## src/rtl/pipe_ctrl_pkg.sv

```systemverilog
// rtl/pipe_ctrl_pkg.sv - shared stage indices and sequencer state encoding
// Purpose : stage numbering for the 7-stage core and the pipe_ctrl FSM states.
// Contents: NUM_STG, stage_e (STG_IF=0 .. STG_WB=6), pipe_state_e {RUN, DRAIN, HALT}.
package pipe_ctrl_pkg;

   localparam int NUM_STG = 7;

   typedef enum logic [2:0] {
      STG_IF  = 3'd0,
      STG_ID  = 3'd1,
      STG_RD  = 3'd2,
      STG_EX  = 3'd3,
      STG_MEM = 3'd4,
      STG_ASM = 3'd5,
      STG_WB  = 3'd6
   } stage_e;

   typedef enum logic [1:0] {
      RUN   = 2'd0,
      DRAIN = 2'd1,
      HALT  = 2'd2
   } pipe_state_e;

endpackage

```

## src/rtl/pipe_ctrl_stall_wdog.sv

```systemverilog
// rtl/pipe_ctrl_stall_wdog.sv - consecutive-stall counter with sticky deadlock flag
// Purpose : counts back-to-back stall cycles, saturates, and latches a deadlock error.
// Ports   : i_clk, i_rst      clock, synchronous active-high reset
//           i_count_en        1 while the pipeline is live (RUN/DRAIN); counter holds otherwise
//           i_stall           this cycle is a stall cycle
//           o_stall_cycles    consecutive stall count, saturating at all ones
//           o_deadlock_err    sticky, set when a stall cycle sees count == STALL_LIMIT-1
module pipe_ctrl_stall_wdog #(
   parameter int CNT_W       = 12,
   parameter int STALL_LIMIT = 1024
) (
   input  logic             i_clk,
   input  logic             i_rst,
   input  logic             i_count_en,
   input  logic             i_stall,
   output logic [CNT_W-1:0] o_stall_cycles,
   output logic             o_deadlock_err
);

   localparam logic [CNT_W-1:0] C_MAX  = '1;
   localparam logic [CNT_W-1:0] C_TRIP = CNT_W'(STALL_LIMIT - 1);

   logic [CNT_W-1:0] r_cnt;
   logic             r_err;

   always_ff @(posedge i_clk) begin
      if (i_rst) begin
         r_cnt <= '0;
         r_err <= 1'b0;
      end else if (i_count_en) begin
         if (i_stall) begin
            if (r_cnt != C_MAX) begin
               r_cnt <= r_cnt + 1'b1;
            end
            // The limit stall cycle itself raises the flag, so it is visible
            // together with stall_cycles == STALL_LIMIT.
            if (r_cnt == C_TRIP) begin
               r_err <= 1'b1;
            end
         end else begin
            r_cnt <= '0;
         end
      end
   end

   assign o_stall_cycles = r_cnt;
   assign o_deadlock_err = r_err;

endmodule

```

## src/rtl/pipe_ctrl.sv

```systemverilog
// rtl/pipe_ctrl.sv - pipeline sequencer producing per-stage advance/kill controls
// Purpose : turns stall, memory back-pressure, redirect, drain and halt requests into
//           stage advance/kill enables for IF ID RD EX MEM ASM WB.
// Ports   : i_clk, i_rst                     clock, synchronous active-high reset
//           i_ex_stall_flag, i_mem_busy      stall sources (EX operand, MEM back-pressure)
//           i_ex_redirect                    1-cycle mispredict pulse from EX
//           i_drain_req, i_halt_req          level requests: empty / freeze the pipeline
//           i_stg_valid                      valid bit of each stage register
//           o_stg_adv, o_stg_kill            per-stage load / bubble controls (kill wins)
//           o_hzd_en                         hazard unit enable
//           o_drain_done, o_halted           drain completion pulse, frozen indicator
//           o_stall_cycles, o_deadlock_err   stall watchdog outputs
module pipe_ctrl
   import pipe_ctrl_pkg::*;
#(
   parameter int CNT_W       = 12,
   parameter int STALL_LIMIT = 1024
) (
   input  logic               i_clk,
   input  logic               i_rst,
   input  logic               i_ex_stall_flag,
   input  logic               i_mem_busy,
   input  logic               i_ex_redirect,
   input  logic               i_drain_req,
   input  logic               i_halt_req,
   input  logic [NUM_STG-1:0] i_stg_valid,
   output logic [NUM_STG-1:0] o_stg_adv,
   output logic [NUM_STG-1:0] o_stg_kill,
   output logic               o_hzd_en,
   output logic               o_drain_done,
   output logic               o_halted,
   output logic [CNT_W-1:0]   o_stall_cycles,
   output logic               o_deadlock_err
);

   // IF is still fetching wrong-path/new work during a drain; only ID..WB must empty.
   localparam logic [NUM_STG-1:0] C_DRAIN_MASK = ~NUM_STG'(1);

   pipe_state_e        r_state;
   pipe_state_e        w_state_nxt;
   logic               r_redirect_pend;
   logic               w_redirect_pend_nxt;
   logic               r_drain_done;
   logic               w_drain_done_nxt;
   logic [NUM_STG-1:0] w_adv;
   logic [NUM_STG-1:0] w_kill;
   logic               w_hzd_en;
   logic               w_live;
   logic               w_drained;
   logic [CNT_W-1:0]   w_stall_cycles;
   logic               w_deadlock_err;

   assign w_live    = (r_state != HALT);
   assign w_drained = ((i_stg_valid & C_DRAIN_MASK) == '0);

   always_ff @(posedge i_clk) begin
      if (i_rst) begin
         r_state         <= RUN;
         r_redirect_pend <= 1'b0;
         r_drain_done    <= 1'b0;
      end else begin
         r_state         <= w_state_nxt;
         r_redirect_pend <= w_redirect_pend_nxt;
         r_drain_done    <= w_drain_done_nxt;
      end
   end

   always_comb begin
      w_adv               = '0;
      w_kill              = '0;
      w_hzd_en            = 1'b0;
      w_state_nxt         = r_state;
      w_redirect_pend_nxt = r_redirect_pend;
      w_drain_done_nxt    = 1'b0;

      case (r_state)
         RUN, DRAIN: begin
            w_hzd_en = 1'b1;
            if (i_mem_busy) begin
               // Everything up to MEM holds; ASM gets a bubble; WB retires.
               w_adv[STG_WB]       = 1'b1;
               w_kill[STG_ASM]     = 1'b1;
               w_redirect_pend_nxt = r_redirect_pend | i_ex_redirect;
            end else if (i_ex_stall_flag) begin
               // A redirect seen here is dropped; EX re-raises it once unstalled.
               w_adv[STG_ASM]  = 1'b1;
               w_adv[STG_WB]   = 1'b1;
               w_kill[STG_MEM] = 1'b1;
            end else if (i_ex_redirect || r_redirect_pend) begin
               // Branch moves on into MEM; everything younger is squashed.
               w_adv               = '1;
               w_kill[STG_IF]      = 1'b1;
               w_kill[STG_ID]      = 1'b1;
               w_kill[STG_RD]      = 1'b1;
               w_kill[STG_EX]      = 1'b1;
               w_redirect_pend_nxt = 1'b0;
            end else begin
               w_adv = '1;
            end

            if (r_state == DRAIN) begin
               w_adv[STG_IF]  = 1'b0;
               w_kill[STG_ID] = 1'b1;
               if (w_drained) begin
                  w_drain_done_nxt = 1'b1;
                  w_state_nxt      = RUN;
               end
            end else if (i_halt_req) begin
               // Halt waits for a clean cycle so nothing is frozen mid-stall or mid-redirect.
               if (!i_mem_busy && !i_ex_stall_flag && !r_redirect_pend) begin
                  w_state_nxt = HALT;
               end
            end else if (i_drain_req) begin
               w_state_nxt = DRAIN;
            end
         end
         HALT: begin
            w_redirect_pend_nxt = r_redirect_pend | i_ex_redirect;
            if (!i_halt_req) begin
               w_state_nxt = RUN;
            end
         end
         default: begin
            w_state_nxt = RUN;
         end
      endcase

      if (i_rst) begin
         w_adv    = '0;
         w_kill   = '1;
         w_hzd_en = 1'b0;
      end
   end

   pipe_ctrl_stall_wdog #(
      .CNT_W       (CNT_W),
      .STALL_LIMIT (STALL_LIMIT)
   ) u_stall_wdog (
      .i_clk          (i_clk),
      .i_rst          (i_rst),
      .i_count_en     (w_live),
      .i_stall        (i_mem_busy | i_ex_stall_flag),
      .o_stall_cycles (w_stall_cycles),
      .o_deadlock_err (w_deadlock_err)
   );

   // Registered outputs are masked while rst is high so the reset values show
   // immediately, not only after the reset edge.
   assign o_stg_adv      = w_adv;
   assign o_stg_kill     = w_kill;
   assign o_hzd_en       = w_hzd_en;
   assign o_drain_done   = r_drain_done & ~i_rst;
   assign o_halted       = (r_state == HALT) & ~i_rst;
   assign o_stall_cycles = i_rst ? '0 : w_stall_cycles;
   assign o_deadlock_err = w_deadlock_err & ~i_rst;

endmodule

```

## config.mk

```make
export PLATFORM = asap7
export DESIGN_NAME = pipe_ctrl
export DESIGN_NICKNAME = d
export VERILOG_FILES = /design/src/rtl/pipe_ctrl_pkg.sv /design/src/rtl/pipe_ctrl_stall_wdog.sv /design/src/rtl/pipe_ctrl.sv
export SDC_FILE = /design/constraint.sdc
export NUM_CORES = 1
export LEC_CHECK = 0
export ABC_AREA = 1
export BUFFER_PORTS_ARGS = -buffer_cell BUFx2_ASAP7_75t_R
export CORE_UTILIZATION = 40
export CORNER = BC
export CTS_CLUSTER_DIAMETER = 30
export DETAILED_ROUTE_END_ITERATION = 7
export PLACE_DENSITY = 0.69
export RECOVER_POWER = 25
export SYNTH_ARGS = -nofsm -noshare
export SYNTH_HDL_FRONTEND = slang
export SYNTH_SLANG_ARGS = --single-unit
```

## constraint.sdc

```tcl
# times in ps, capacitances in fF
create_clock -name i_clk -period 230 [get_ports i_clk]
set_input_delay 23 -clock i_clk [delete_from_list [all_inputs] [get_ports i_clk]]
set_output_delay 23 -clock i_clk [all_outputs]
set_load 1 [all_outputs]
```

After elaboration in Yosys (flattened, before gate mapping)

Index checks and enable logic that the tools add are counted.

Register bits: 17
Latch bits: 0
RAM bits: 0
Bits in read-only memories: 0
Input port bits: 14
Output and inout port bits: 30
Logic and storage cells: 71
Memories: 0

Add/subtract/negate cells: 1
$mul: 0
Divide/modulo/power cells: 0
$lt $le $gt $ge: 0
Eq/ne operators: 12
Shift-type cells: 0
Muxes and demuxes: 30
Bitwise operators: 8
Reductions and logical operators: 15

Operators with widths:

| operator              | number |
|---|---|
| $mux 12               | 3 |
| $mux 7                | 3 |
| $add 12x1->12 const B | 1 |
| $eq 12x10->1 const B  | 1 |
| $mux 2                | 6 |
| $mux 6                | 2 |
| $ne 12x12->1 const B  | 1 |
| $mux 1                | 10 |
| $mux 5                | 2 |
| $ne 3x3->1 const B    | 3 |
| $mux 4                | 2 |
| $ne 4x4->1 const B    | 2 |
| $logic_not 7->1       | 1 |
| $ne 2x2->1 const B    | 3 |
| $reduce_and 3->1      | 2 |
| $pmux 2 s2            | 1 |
| $reduce_and 4->1      | 1 |
| $and 1x1->1           | 3 |
| $logic_not 1->1       | 3 |
| $not 1->1             | 3 |
| $reduce_or 3->1       | 1 |
| $eq 2x1->1 const B    | 1 |
| $eq 2x2->1 const B    | 1 |
| $logic_and 1x1->1     | 2 |
| other kinds (7)       | 8 |

Longest topological paths before layout

Gate-level depths: netlist of the first run.

Word-level depth: 7
Depth in mapped cells: 7
Mapped depth without buffers: 7

Cells and area by module

From an unflattened synthesis of the first run, not the netlist that was laid out.

Cell total of the unflattened synthesis: 208
Area total of the unflattened synthesis: 22.949 um^2

By module, submodules not included:

| module               | instances | cells each | area each (um^2) | seq. area each (um^2) |
|---|---|---|---|---|
| pipe_ctrl_stall_wdog | 1         | 129        | 14.638           | 3.791 |
| pipe_ctrl            | 1         | 79         | 8.311            | 1.166 |

Worst setup path after synthesis of the first run

No wires, ideal clock.

Path kind: reg-to-reg
Start: register u_stall_wdog.r_cnt[0], in the netlist u_stall_wdog.o_stall_cycles[0]
End: register u_stall_wdog.r_cnt[8], in the netlist u_stall_wdog.o_stall_cycles[8]
Setup time: 11.0 ps
Arrival time: 167.1 ps
Data required time: 219.0 ps
Setup slack: 51.9 ps
Cell stages (with the launch flop): 8
Buffers on the path: 0
Clock period less this slack: 178.1 ps
Cells stage by stage: DFFHQNx1 > NOR2x2 > NAND2x2 > NOR2x2 > NAND2x2 > OAI21x1 > NAND2x1 > OAI21x1

Longest elaborated chain between the ends: 3
Elaborated cells between the ends (all ways): 6
Classes of those cells: add/sub: 1; eq/ne: 2; mux: 2; reduce/logical: 1

RTL lines:

| item                                                 | RTL line                                               | RTL |
|---|---|---|
| start: declaration                                   | pipe_ctrl_stall_wdog.sv:23                             | `logic [CNT_W-1:0] r_cnt;` |
| start signal: assignment                             | pipe_ctrl_stall_wdog.sv:33                             | `r_cnt <= r_cnt + 1'b1;` |
| $add 12x1->12 / $ne 12x12->1 (equally long branches) | pipe_ctrl_stall_wdog.sv:33, pipe_ctrl_stall_wdog.sv:32 |  |
| $mux 12 / $ne 2x2->1 (equally long branches)         | n/a                                                    |  |
| $mux 12 / $reduce_and 2->1 (equally long branches)   | n/a                                                    |  |

Parallel ways exist; a longest one is shown, timed or not. The select of a mux whose other input is x is not followed.
A chain may end at the register's enable or synchronous reset.

Worst setup path after layout of the first run

Start: register r_state[1]
End: output port o_stg_adv[1]

Longest elaborated chain between the ends: 4
Elaborated cells between the ends (all ways): 5
Classes of those cells: eq/ne: 1; mux: 2; reduce/logical: 2

RTL lines:

| item                                                 | RTL line         | RTL |
|---|---|---|
| start: declaration                                   | pipe_ctrl.sv:39  | `pipe_state_e r_state;` |
| start signal: assignment                             | pipe_ctrl.sv:62  | `r_state <= w_state_nxt;` |
| $eq 2x1->1 / $logic_not 2->1 (equally long branches) | pipe_ctrl.sv:76  | `case (r_state)` |
| $reduce_or 2->1 *                                    | pipe_ctrl.sv:76  |  |
| $mux 7 *                                             | pipe_ctrl.sv:76  |  |
| $mux 7 *                                             | pipe_ctrl.sv:128 | `if (i_rst) begin` |
| end: declaration                                     | pipe_ctrl.sv:27  | `output logic [NUM_STG-1:0] o_stg_adv,` |

Every way passes the cells marked *; elsewhere a longest branch is shown, timed or not.

==> impl_metrics.csv, run 1 <==
group,metric,value,unit
status,status,"finished clean",
worst_setup_path,critPathTopFamily,"flip-flops",
worst_setup_path,slowest_stage,"DFFHQNx1",
cts,root_buffer,"BUFx2",
floorplan,start_util,41.16,%
worst_setup_path,max_stage_delay,63,ps
worst_setup_path,cp_num_buf_inv,2,
drt,avgViaCountPerCell,5.658,
floorplan,core_area,49.66,µm²
logic_synthesis,synth_ff_type,"DFFHQNx1",
timing,fin_hold_ws,9.278,ps
worst_setup_path,rr_endpoint,"u_stall_wdog.o_stall_cycles[6]",
worst_setup_path,cp.required,207,ps
logic_synthesis,syn-num-nets,196,
worst_setup_path,arrival,193,ps
finish,fin_nets,235,
finish,fin_cells,272,
global_route,grt_pass1_wl,630,µm
worst_setup_path,crit_fanout,9,
timing,finalHoldViolCount,0,
cts,cts_tree,"done",
timing,rsz0062_at_grt,"false",
min_path,min_from,"i_rst",
placed_design,hpwl,302.3,µm
drt,vias,1539,
worst_setup_path,critPathLaunchType,"register",
drt,drt-total-wl,371,µm
logic_synthesis,yosys.area.top_type,"DFFHQNx1",
timing,setup_viol,0,
timing,relSlewSlack,79.02,%
global_route,gr-usage-all-layers,5.783,%
worst_setup_path,critPathKind,"reg -> out",
logic_synthesis,synth_area,20.44,µm²
pwr,power,0.0003088,W
placed_design,placedInstanceArea,24.35,µm²
logic_synthesis,yosysMostFrequentCell,"NOR2x1",
finish,area_delta_synth_final,21.26,%
logic_synthesis,ys_seq_area_share,24.25,%
timing,fin_crit_sh,93.81,%
logic_synthesis,ys_warn_count,1,
logic_synthesis,yosys.cell_types.count,27,
cts,clockBufferDepth,2,
min_path,hold_class,"in -> reg",
cts,cts_resized,0,
cts,clkLatencyLatePin,34,ps
timing,slew_violations,0,
global_route,grt_max_degree,14,
logic_synthesis,ys_seq_elements,17,
logic_synthesis,async_flop_share,0,%
floorplan,die_h,9.148,µm
timing,tightest_slew,67.14,ps
logic_synthesis,synthCells,182,
logic_synthesis,synth_commonest_cells,"NOR2x1 (35), INVx1 (23), NAND2x1 (22), DFFHQNx1 (17), OAI21x1 (14)",
placed_design,numPortBuffers,42,
timing,finalSetupTns,0,ps
logic_synthesis,ys_top_cells_by_area,"DFFHQNx1 (24%), NOR2x1 (15%), NAND2x1 (9.4%), OAI21x1 (8.0%), AOI21x1 (6.8%)",
min_path,min_path_cells,2,
pwr,p_leak,14.54,nW
finish,fin_area,24.79,µm²
cts,clock_sinks,17,
drt,wire_per_inst,1.364,µm
timing,post-route-min-period,215.8,ps
pwr,ir_worst_vdd,2628,µV
drt,wl_m2,150,µm
worst_setup_path,path_cells,"INVx1 > NOR2x1 > AND2x2 > BUFx2",
floorplan,dieArea,83.69,µm²
timing,fin_skew,2.812,ps
logic_synthesis,synth_top_area_share,24.25,%
min_path,whs_endpoint,"u_stall_wdog.o_stall_cycles[2]",
global_route,grt_pass1_vias,1506,
finish,drive_gt1_share,35.91,%
global_route,grt_overflow,0,
logic_synthesis,avgSynthCellArea,0.1123,µm²
drt,highest_layer,"M5",
flow_run,max_cap_violations,0,
timing,max_freq,4635,MHz
cts,h-tree-depth,1,
pwr,power.density,12460,mW/mm²
drt,drt_pass1_iterations,2,
drt,wl_m3,171,µm
worst_setup_path,reg2reg_slack,41,ps
floorplan,ios,44,
drt,drc,0,
worst_setup_path,reg2reg_from,"u_stall_wdog.o_stall_cycles[0]",
placed_design,gp_congestion,0.4868,
cts,cts_setup_buffers,0,
cts,clk_pin_slew_worst_paths,25,ps
cts,cts_buffers,3,
worst_setup_path,worst-r2r-cell-count,6,
worst_setup_path,critPathCaptureType,"output pin",
floorplan,dieWidth,9.148,µm
placed_design,dp_cells,268,
cts,cts_hold_buf,0,
finish,antenna_cells,0,
drt,m4_length,22,µm
drt,first_iter_violations,22,
floorplan,rows,26,
drt,drtAntennaViolNets,0,
==> routing by layer <==
metal	vias to the layer above	track usage (%)
M1	639	-
M2	784	12.51
M3	77	10.96
M4	39	1.485
M5	0	3.253
M6	0	0
M7	-	0
==> cells by family after synthesis <==
| kind of cell | synth area share, % |
|---|---|
| flip-flops | 24.25 |
| XOR/XNOR | 1.569 |
| AO/OA/AOI/OAI | 21.68 |
| AND/OR/NAND/NOR | 41.87 |
| buffers and inverters | 10.63 |
==> flip-flops by register name (all words and copies together) (netlist names) <==
name	count
r_redirect_pend	1
u_stall_wdog.o_stall_cycles	12
u_stall_wdog.o_deadlock_err	1
r_state	2
r_drain_done	1
==> worst reg2reg max path: stages (launching register included) <==
cell and delay [ps]:
DFFHQNx1 55, NOR2x2 28, NAND3x2 23, NOR2x2 15
AOI21x1 35, NAND2x1 15, OAI21x1 8
==> worst max-delay path by stage <==
stage	start	end	slack (ps)	cells past startpoint
CTS	r_state[1]	o_stg_adv[3]	14	4
global placement	u_stall_wdog.o_stall_cycles[0]	u_stall_wdog.o_stall_cycles[8]	39	7
detailed placement	u_stall_wdog.o_stall_cycles[0]	u_stall_wdog.o_stall_cycles[8]	38	7
floorplan	u_stall_wdog.o_stall_cycles[0]	u_stall_wdog.o_stall_cycles[8]	52	7
finish	r_state[1]	o_stg_adv[1]	14	4
global route	r_state[1]	o_stg_adv[3]	5	4
==> cell type report <==
| cell class | count | area (µm²) |
|---|---|---|
| clock buffer | 4 | 0.4520 |
| fill | 292 | 24.87 |
| sequential | 17 | 4.957 |
| inverter | 28 | 1.327 |
| multi-input combinational | 127 | 13.31 |
| timing repair buffer | 44 | 3.222 |
| tap | 52 | 1.516 |
==> where the power goes <==
| part | total [W] | leakage, nW | internal, W | switching [W] |
|---|---|---|---|---|
| logic | 0.0000915 | 11.4 | 0.0000386 | 0.0000528 |
| clock network | 0.0000865 | 0.359 | 0.0000470 | 0.0000395 |
| registers | 0.000131 | 2.79 | 0.000120 | 0.0000110 |
| total | 0.000309 | 14.5 | 0.000205 | 0.000103 |
==> metrics by stage <==
stage | utilization, % | setup WS [ps]
2_1_floorplan | - | 51.86
3_5_place_dp | 49.03 | 38.05
3_3_place_gp | 49.03 | 39.00
6_report | 49.91 | 14.23
4_1_cts | 49.94 | 14.14
5_1_grt | 49.91 | 5.406
==> cells in the final DEF (no fill, tap or decap) <==
cell / count
NAND2x1: 22
OA21x2: 4
BUFx2: 46
AO31x2: 1
OA22x2: 1
NAND2x2: 2
AND4x2: 1
BUFx3: 1
INVx4: 1
NOR3x1: 1
OR2x4: 1
INVx1: 23
NOR2x2: 7
OR3x1: 2
INVx2: 4
BUFx12: 1
OAI21x1: 14
AOI21x1: 12
AO21x1: 7
NOR2x1: 35
NAND3x1: 2
AND3x1: 5
AND5x1: 1
NAND3x2: 1
XOR2x2: 2
AND2x2: 6
DFFHQNx1: 17
No activity file was read; power rests on OpenSTA's default activity.
==> run 2, diff against run 1 <==
ABC_AREA = default   (was 1)
PLACE_DENSITY = default   (was 0.69)
PLACE_DENSITY_LB_ADDON = 0.12   (was default)
==> run 2 against run 1 <==
Net effect: final area is 21% lower; sequential share of layout area is 5.2 points higher; critical path type is now reg -> reg; critical endpoint is now u_stall_wdog.o_stall_cycles[7]; combinational power decreased by 42%; flip-flop and latch count unchanged.
==> impl_metrics.csv, run 2 <==
group,metric,value,unit
status,status,"finished clean",
floorplan,dieWidth,8.180,µm
pwr,p_leak,11.83,nW
timing,tightest_slew,82.95,ps
floorplan,dieArea,66.91,µm²
logic_synthesis,synth_commonest_cells,"INVx1 (19), NOR2x1 (19), DFFHQNx1 (17), AO21x1 (12), BUFx2 (12)",
finish,area_delta_synth_final,28.62,%
cts,cts_setup_buffers,0,
floorplan,core_area,36.25,µm²
global_route,grt_max_degree,24,
pwr,power.density,11790,mW/mm²
worst_setup_path,startpoint,"u_stall_wdog.o_stall_cycles[3]",
finish,final_cell_mix,"BUFx2 (48), INVx1 (19), NOR2x1 (19)",
global_route,grt_overflow,0,
cts,cts_buffers,3,
logic_synthesis,ys_top_cells_by_area,"DFFHQNx1 (32%), NOR2x1 (11%), AO21x1 (6.9%), BUFx2 (5.7%), INVx1 (5.4%)",
finish,largest_reg_flops,12,
timing,finalSetupTns,0,ps
pwr,ir_worst_vdd,2289,µV
cts,clkLatencyLatePin,33,ps
floorplan,ios,44,
logic_synthesis,avgSynthCellArea,0.1132,µm²
placed_design,gp_congestion,0.4984,
logic_synthesis,synth_ff_type,"DFFHQNx1",
worst_setup_path,crit_fanout,9,
timing,finalHoldViolCount,0,
worst_setup_path,critPathTopFamily,"simple AND/OR/NAND/NOR gates",
timing,setup_viol,0,
drt,drt_pass1_iterations,3,
drt,wire_per_inst,1.511,µm
cts,clock_sinks,17,
finish,drive_gt1_share,41.81,%
worst_setup_path,critPathCaptureType,"register",
global_route,grt_pass1_wl,527,µm
logic_synthesis,synth_top_area_share,32.44,%
worst_setup_path,arrival,234,ps
finish,antenna_cells,0,
timing,fin_ws,22.54,ps
timing,slew_violations,0,
worst_setup_path,critPathLaunchType,"register",
min_path,hold_class,"in -> reg",
worst_setup_path,cpMostUsedCell,"OR5x1",
worst_setup_path,cp.depth,5,
placed_design,hpwl,260.4,µm
worst_setup_path,slowest_stage,"OR5x1",
timing,post-route-min-period,207.5,ps
global_route,gr-usage-all-layers,6.182,%
cts,cts_resized,0,
placed_design,placedInstanceArea,19.30,µm²
drt,drtAntennaViolNets,0,
logic_synthesis,synthCells,135,
drt,first_iter_violations,27,
worst_setup_path,path_cells,"OR5x1 > OR5x1 > OAI21x1 > AO22x2 > AO21x2",
cts,h-tree-depth,1,
worst_setup_path,worst-r2r-cell-count,5,
cts,clk_pin_slew_worst_paths,22,ps
drt,drc,0,
drt,drt-total-wl,334,µm
global_route,grt_pass1_vias,1250,
timing,max_freq,4820,MHz
logic_synthesis,ys_seq_elements,17,
logic_synthesis,async_flop_share,0,%
finish,fill_cells,239,
finish,final_common_cell,"BUFx2",
logic_synthesis,yosys.area.top_type,"DFFHQNx1",
floorplan,die_h,8.180,µm
logic_synthesis,yosys.cell_types.count,25,
logic_synthesis,synth_area,15.28,µm²
logic_synthesis,syn-num-nets,149,
cts,root_buffer,"BUFx2",
floorplan,start_util,42.16,%
worst_setup_path,reg2reg_from,"u_stall_wdog.o_stall_cycles[3]",
logic_synthesis,ys_seq_area_share,32.44,%
drt,avgViaCountPerCell,5.937,
logic_synthesis,ys_warn_count,1,
timing,relSlewSlack,74.08,%
finish,finalCoreUtilization,54.22,%
worst_setup_path,cp.required,256,ps
worst_setup_path,critPathKind,"reg -> reg",
timing,fin_crit_sh,90.20,%
worst_setup_path,reg2reg_slack,23,ps
finish,fin_nets,192,
drt,vias,1312,
worst_setup_path,setup.worst_path.end,"u_stall_wdog.o_stall_cycles[7]",
worst_setup_path,cp_num_buf_inv,0,
timing,fin_skew,2.152,ps
worst_setup_path,max_stage_delay,47,ps
finish,fin_area,19.65,µm²
flow_run,max_cap_violations,0,
placed_design,place_ws,19.80,ps
floorplan,rows,22,
worst_setup_path,rr_endpoint,"u_stall_wdog.o_stall_cycles[7]",
cts,cts_tree,"done",
cts,clockBufferDepth,2,
timing,rsz0062_at_grt,"false",
placed_design,numPortBuffers,42,
==> run 2: cell types whose count changed in the layout (fill, tap and decap cells not counted), sizes merged, moves of 7 or more <==
cell / before / now
NOR2: 42 / 19
AO21: 7 / 14
OAI21: 14 / 3
BUF: 48 / 55
NAND2: 24 / 2
AOI21: 12 / 2
INV: 28 / 19
==> run 2: through the flow <==
| step | std cells | hold slack [ps] | power, W |
|---|---|---|---|
| global route | 221 | 10.17 | 0.0002385 |
| finish | 221 | 11.04 | 0.0002317 |
| floorplan | 135 | 23.13 | 0.0001595 |
| detailed placement | 216 | 37.18 | 0.0001766 |
| global placement | 216 | 37.10 | 0.0001761 |
| CTS | 221 | 10.47 | 0.0002334 |
==> run 2: power breakdown <==
part | switching (W) | total, W | internal, W
sequential | 0.00000361 | 0.000119 | 0.000116
clock | 0.0000364 | 0.0000596 | 0.0000233
combinational | 0.0000254 | 0.0000528 | 0.0000273
==> run 2: routing by layer <==
layer | wire length [µm] | GRT usage (%) | share of wire [%]
M7 | 0 | 0 | 0
M6 | 0 | 0 | 0
M5 | 17 | 2.209 | 5.1
M4 | 23 | 3.344 | 6.9
M3 | 169 | 13.43 | 51
M2 | 124 | 11.14 | 37
==> run 2: worst min-delay path by stage <==
stage,startpoint,endpoint,slack (ps),depth (start not counted)
after global routing,i_halt_req,r_state[1],10,3
after global placement,i_halt_req,r_state[1],37,2
final,i_halt_req,r_state[1],11,3
after floorplan,i_halt_req,r_state[1],23,1
after CTS,i_halt_req,r_state[1],10,3
after detailed placement,i_halt_req,r_state[1],37,2
==> run 2: area by class of cell <==
cell class / instances / area, µm² / share of cell area (%)
clock buffers: 4 / 0.2916 / 1.484
inverters: 19 / 0.8311 / 4.228
multi-input cells: 86 / 8.471 / 43.10
flip-flops and latches: 17 / 4.957 / 25.22
well taps: 44 / 1.283 / 6.528
repair buffers: 51 / 3.820 / 19.44
==> run 2: kinds of logic after synthesis <==
kind of cell              synth area share (%)
AOI/OAI and AO/OA                        24.05
xor gates and xnor gates                 1.050
buffers and inverters                    12.12
DFF                                      32.44
and+or+nand+nor                          30.34
==> run 2: repair_timing <==
item                       CTS  global route
hold endpoints to repair     1             0
hold buffers                 1             0
setup endpoints to repair    0             0
==> run 2: worst reg2reg max path: stages (launching register included) <==
cell	delay, ps
DFFHQNx1	40
OR5x1	37
OR5x1	47
OAI21x1	33
AO22x2	27
AO21x2	15
==> run 3, diff against run 2 <==
PLACE_DENSITY_LB_ADDON = 0.1   (was 0.12)
==> run 3 against run 2 <==
Net effect: core utilization grew 0.20 points; register-to-register slack lost 3 ps; final cell count grew 0.45%; flip-flop and latch count is the same; die area is the same; fmax shrank 1.4%; final area grew 0.37%; sequential power is essentially flat; via count shrank 1.8%.
==> impl_metrics.csv, run 3 (synthesis results as in run 2) <==
group,metric,value,unit
status,status,"finished clean",
drt,drt-total-wl,317,µm
cts,cts_hold_buf,1,
global_route,gr-usage-all-layers,5.880,%
pwr,p_sw,0.00006483,W
worst_setup_path,critPathKind,"reg -> reg",
pwr,ir_worst_vdd,2581,µV
timing,rsz0062_at_grt,"false",
cts,h-tree-depth,1,
global_route,grt_pass1_vias,1251,
worst_setup_path,reg2reg_from,"u_stall_wdog.o_stall_cycles[2]",
floorplan,core_area,36.25,µm²
drt,drc,0,
timing,fin_skew,2.635,ps
finish,fin_area,19.73,µm²
cts,cts_tree,"done",
drt,vias,1288,
global_route,grt_overflow,0,
placed_design,gp_congestion,0.5354,
finish,final_common_cell,"BUFx2",
timing,setup_viol,0,
cts,cts_buffers,3,
global_route,grt_max_degree,24,
worst_setup_path,path_cells,"OR5x1 > OR5x1 > OAI21x1 > AO22x2 > AO21x2",
floorplan,dieArea,66.91,µm²
min_path,min_from,"i_halt_req",
worst_setup_path,startpoint,"u_stall_wdog.o_stall_cycles[2]",
finish,area_delta_synth_final,29.10,%
pwr,internal_power,0.0001664,W
drt,wl_m2,129,µm
global_route,grt_pass1_wl,500,µm
floorplan,start_util,42.16,%
pwr,combPwrFrac,22.9,%
finish,fin_nets,193,
cts,cts_setup_buffers,0,
flow_run,max_cap_violations,0,
cts,clock_sinks,17,
worst_setup_path,max_stage_delay,51,ps
pwr,power.density,11720,mW/mm²
cts,clockBufferDepth,2,
timing,relSlewSlack,74.72,%
floorplan,rows,22,
floorplan,ios,44,
finish,largest_reg_flops,12,
cts,cts_resized,0,
drt,first_iter_violations,30,
worst_setup_path,cp.required,257,ps
cts,clk_pin_slew_worst_paths,21,ps
pwr,p_clk_share,25.6,%
drt,wire_per_inst,1.428,µm
cts,root_buffer,"BUFx2",
timing,post-route-min-period,210.3,ps
timing,fin_crit_sh,91.45,%
pwr,power_frac_seq,51.4,%
cts,clkLatencyLatePin,33,ps
timing,tightest_slew,80.90,ps
floorplan,dieWidth,8.180,µm
drt,m4_length,31,µm
timing,finalSetupTns,0,ps
worst_setup_path,arrival,237,ps
pwr,switching_share,28.03,%
finish,drive_gt1_share,42.13,%
worst_setup_path,slowest_stage,"OR5x1",
drt,drtAntennaViolNets,0,
timing,finalHoldViolCount,0,
finish,antenna_cells,0,
finish,final_cell_mix,"BUFx2 (49), INVx1 (19), NOR2x1 (19)",
timing,slew_violations,0,
worst_setup_path,cpMostUsedCell,"OR5x1",
worst_setup_path,critPathLaunchType,"register",
worst_setup_path,crit_fanout,9,
floorplan,die_h,8.180,µm
placed_design,placedInstanceArea,19.39,µm²
drt,drt_pass1_iterations,2,
min_path,hold_class,"in -> reg",
placed_design,numPortBuffers,42,
drt,avgViaCountPerCell,5.802,
drt,wl_m3,137,µm
pwr,p_leak,11.93,nW
finish,fill_cells,217,
timing,max_freq,4754,MHz
worst_setup_path,critPathCaptureType,"register",
placed_design,hpwl,249.9,µm
[run 3: path summary, 6_finish.rpt]
path                                                   endpoint  cells past startpoint  slack (ps)
worst max register to register   u_stall_wdog.o_stall_cycles[7]                      5          20
worst min register to register  u_stall_wdog.o_stall_cycles[10]                      1          45
worst min-delay path                                 r_state[1]                      3          12
worst max-delay path             u_stall_wdog.o_stall_cycles[7]                      5          20
[run 3: power by group through the flow]
stage / Combinational, W / Clock [W] / Sequential [W]
floorplan: 0.0000353 / 0 / 0.000124
global placement: 0.0000527 / 0 / 0.000124
detailed placement: 0.0000531 / 0 / 0.000123
CTS: 0.0000537 / 0.0000608 / 0.000119
global route: 0.0000557 / 0.0000635 / 0.000119
finish: 0.0000530 / 0.0000593 / 0.000119
[run 3: worst max-delay path: cells and delay by family, from the launching register on]
kind	cells	cell delay (ps)
and+or+nand+nor	2	86
AOI/OAI and AO/OA	3	76
DFF	1	41
[run 3: area by class of cell]
cell class / count / area (µm²) / share of cell area, %
well taps: 44 / 1.283 / 6.504
clock buffers: 4 / 0.2916 / 1.478
inverters: 19 / 0.8311 / 4.213
repair buffers: 52 / 3.893 / 19.73
flip-flops and latches: 17 / 4.957 / 25.13
multi-input cells: 86 / 8.471 / 42.94
[run 3: layer usage]
layer / GRT usage, % / part of all wire (%)
M7: 0 / 0
M6: 0 / 0
M5: 2.924 / 6.0
M4: 3.282 / 9.8
M3: 11.22 / 43
M2: 11.60 / 41
[run 3: through the flow]
stage / worst slack [ps] / std cells / utilization [%] / hold slack, ps / power, W
2_1_floorplan: 12.38 / 135 / - / 23.13 / 0.0001595
5_1_grt: 12.34 / 222 / 54.42 / 10.65 / 0.0002383
3_3_place_gp: 16.86 / 217 / 53.50 / 36.77 / 0.0001762
3_5_place_dp: 16.40 / 217 / 53.50 / 37.07 / 0.0001765
4_1_cts: 19.94 / 222 / 54.51 / 10.97 / 0.0002334
6_report: 19.67 / 222 / 54.42 / 11.57 / 0.0002313
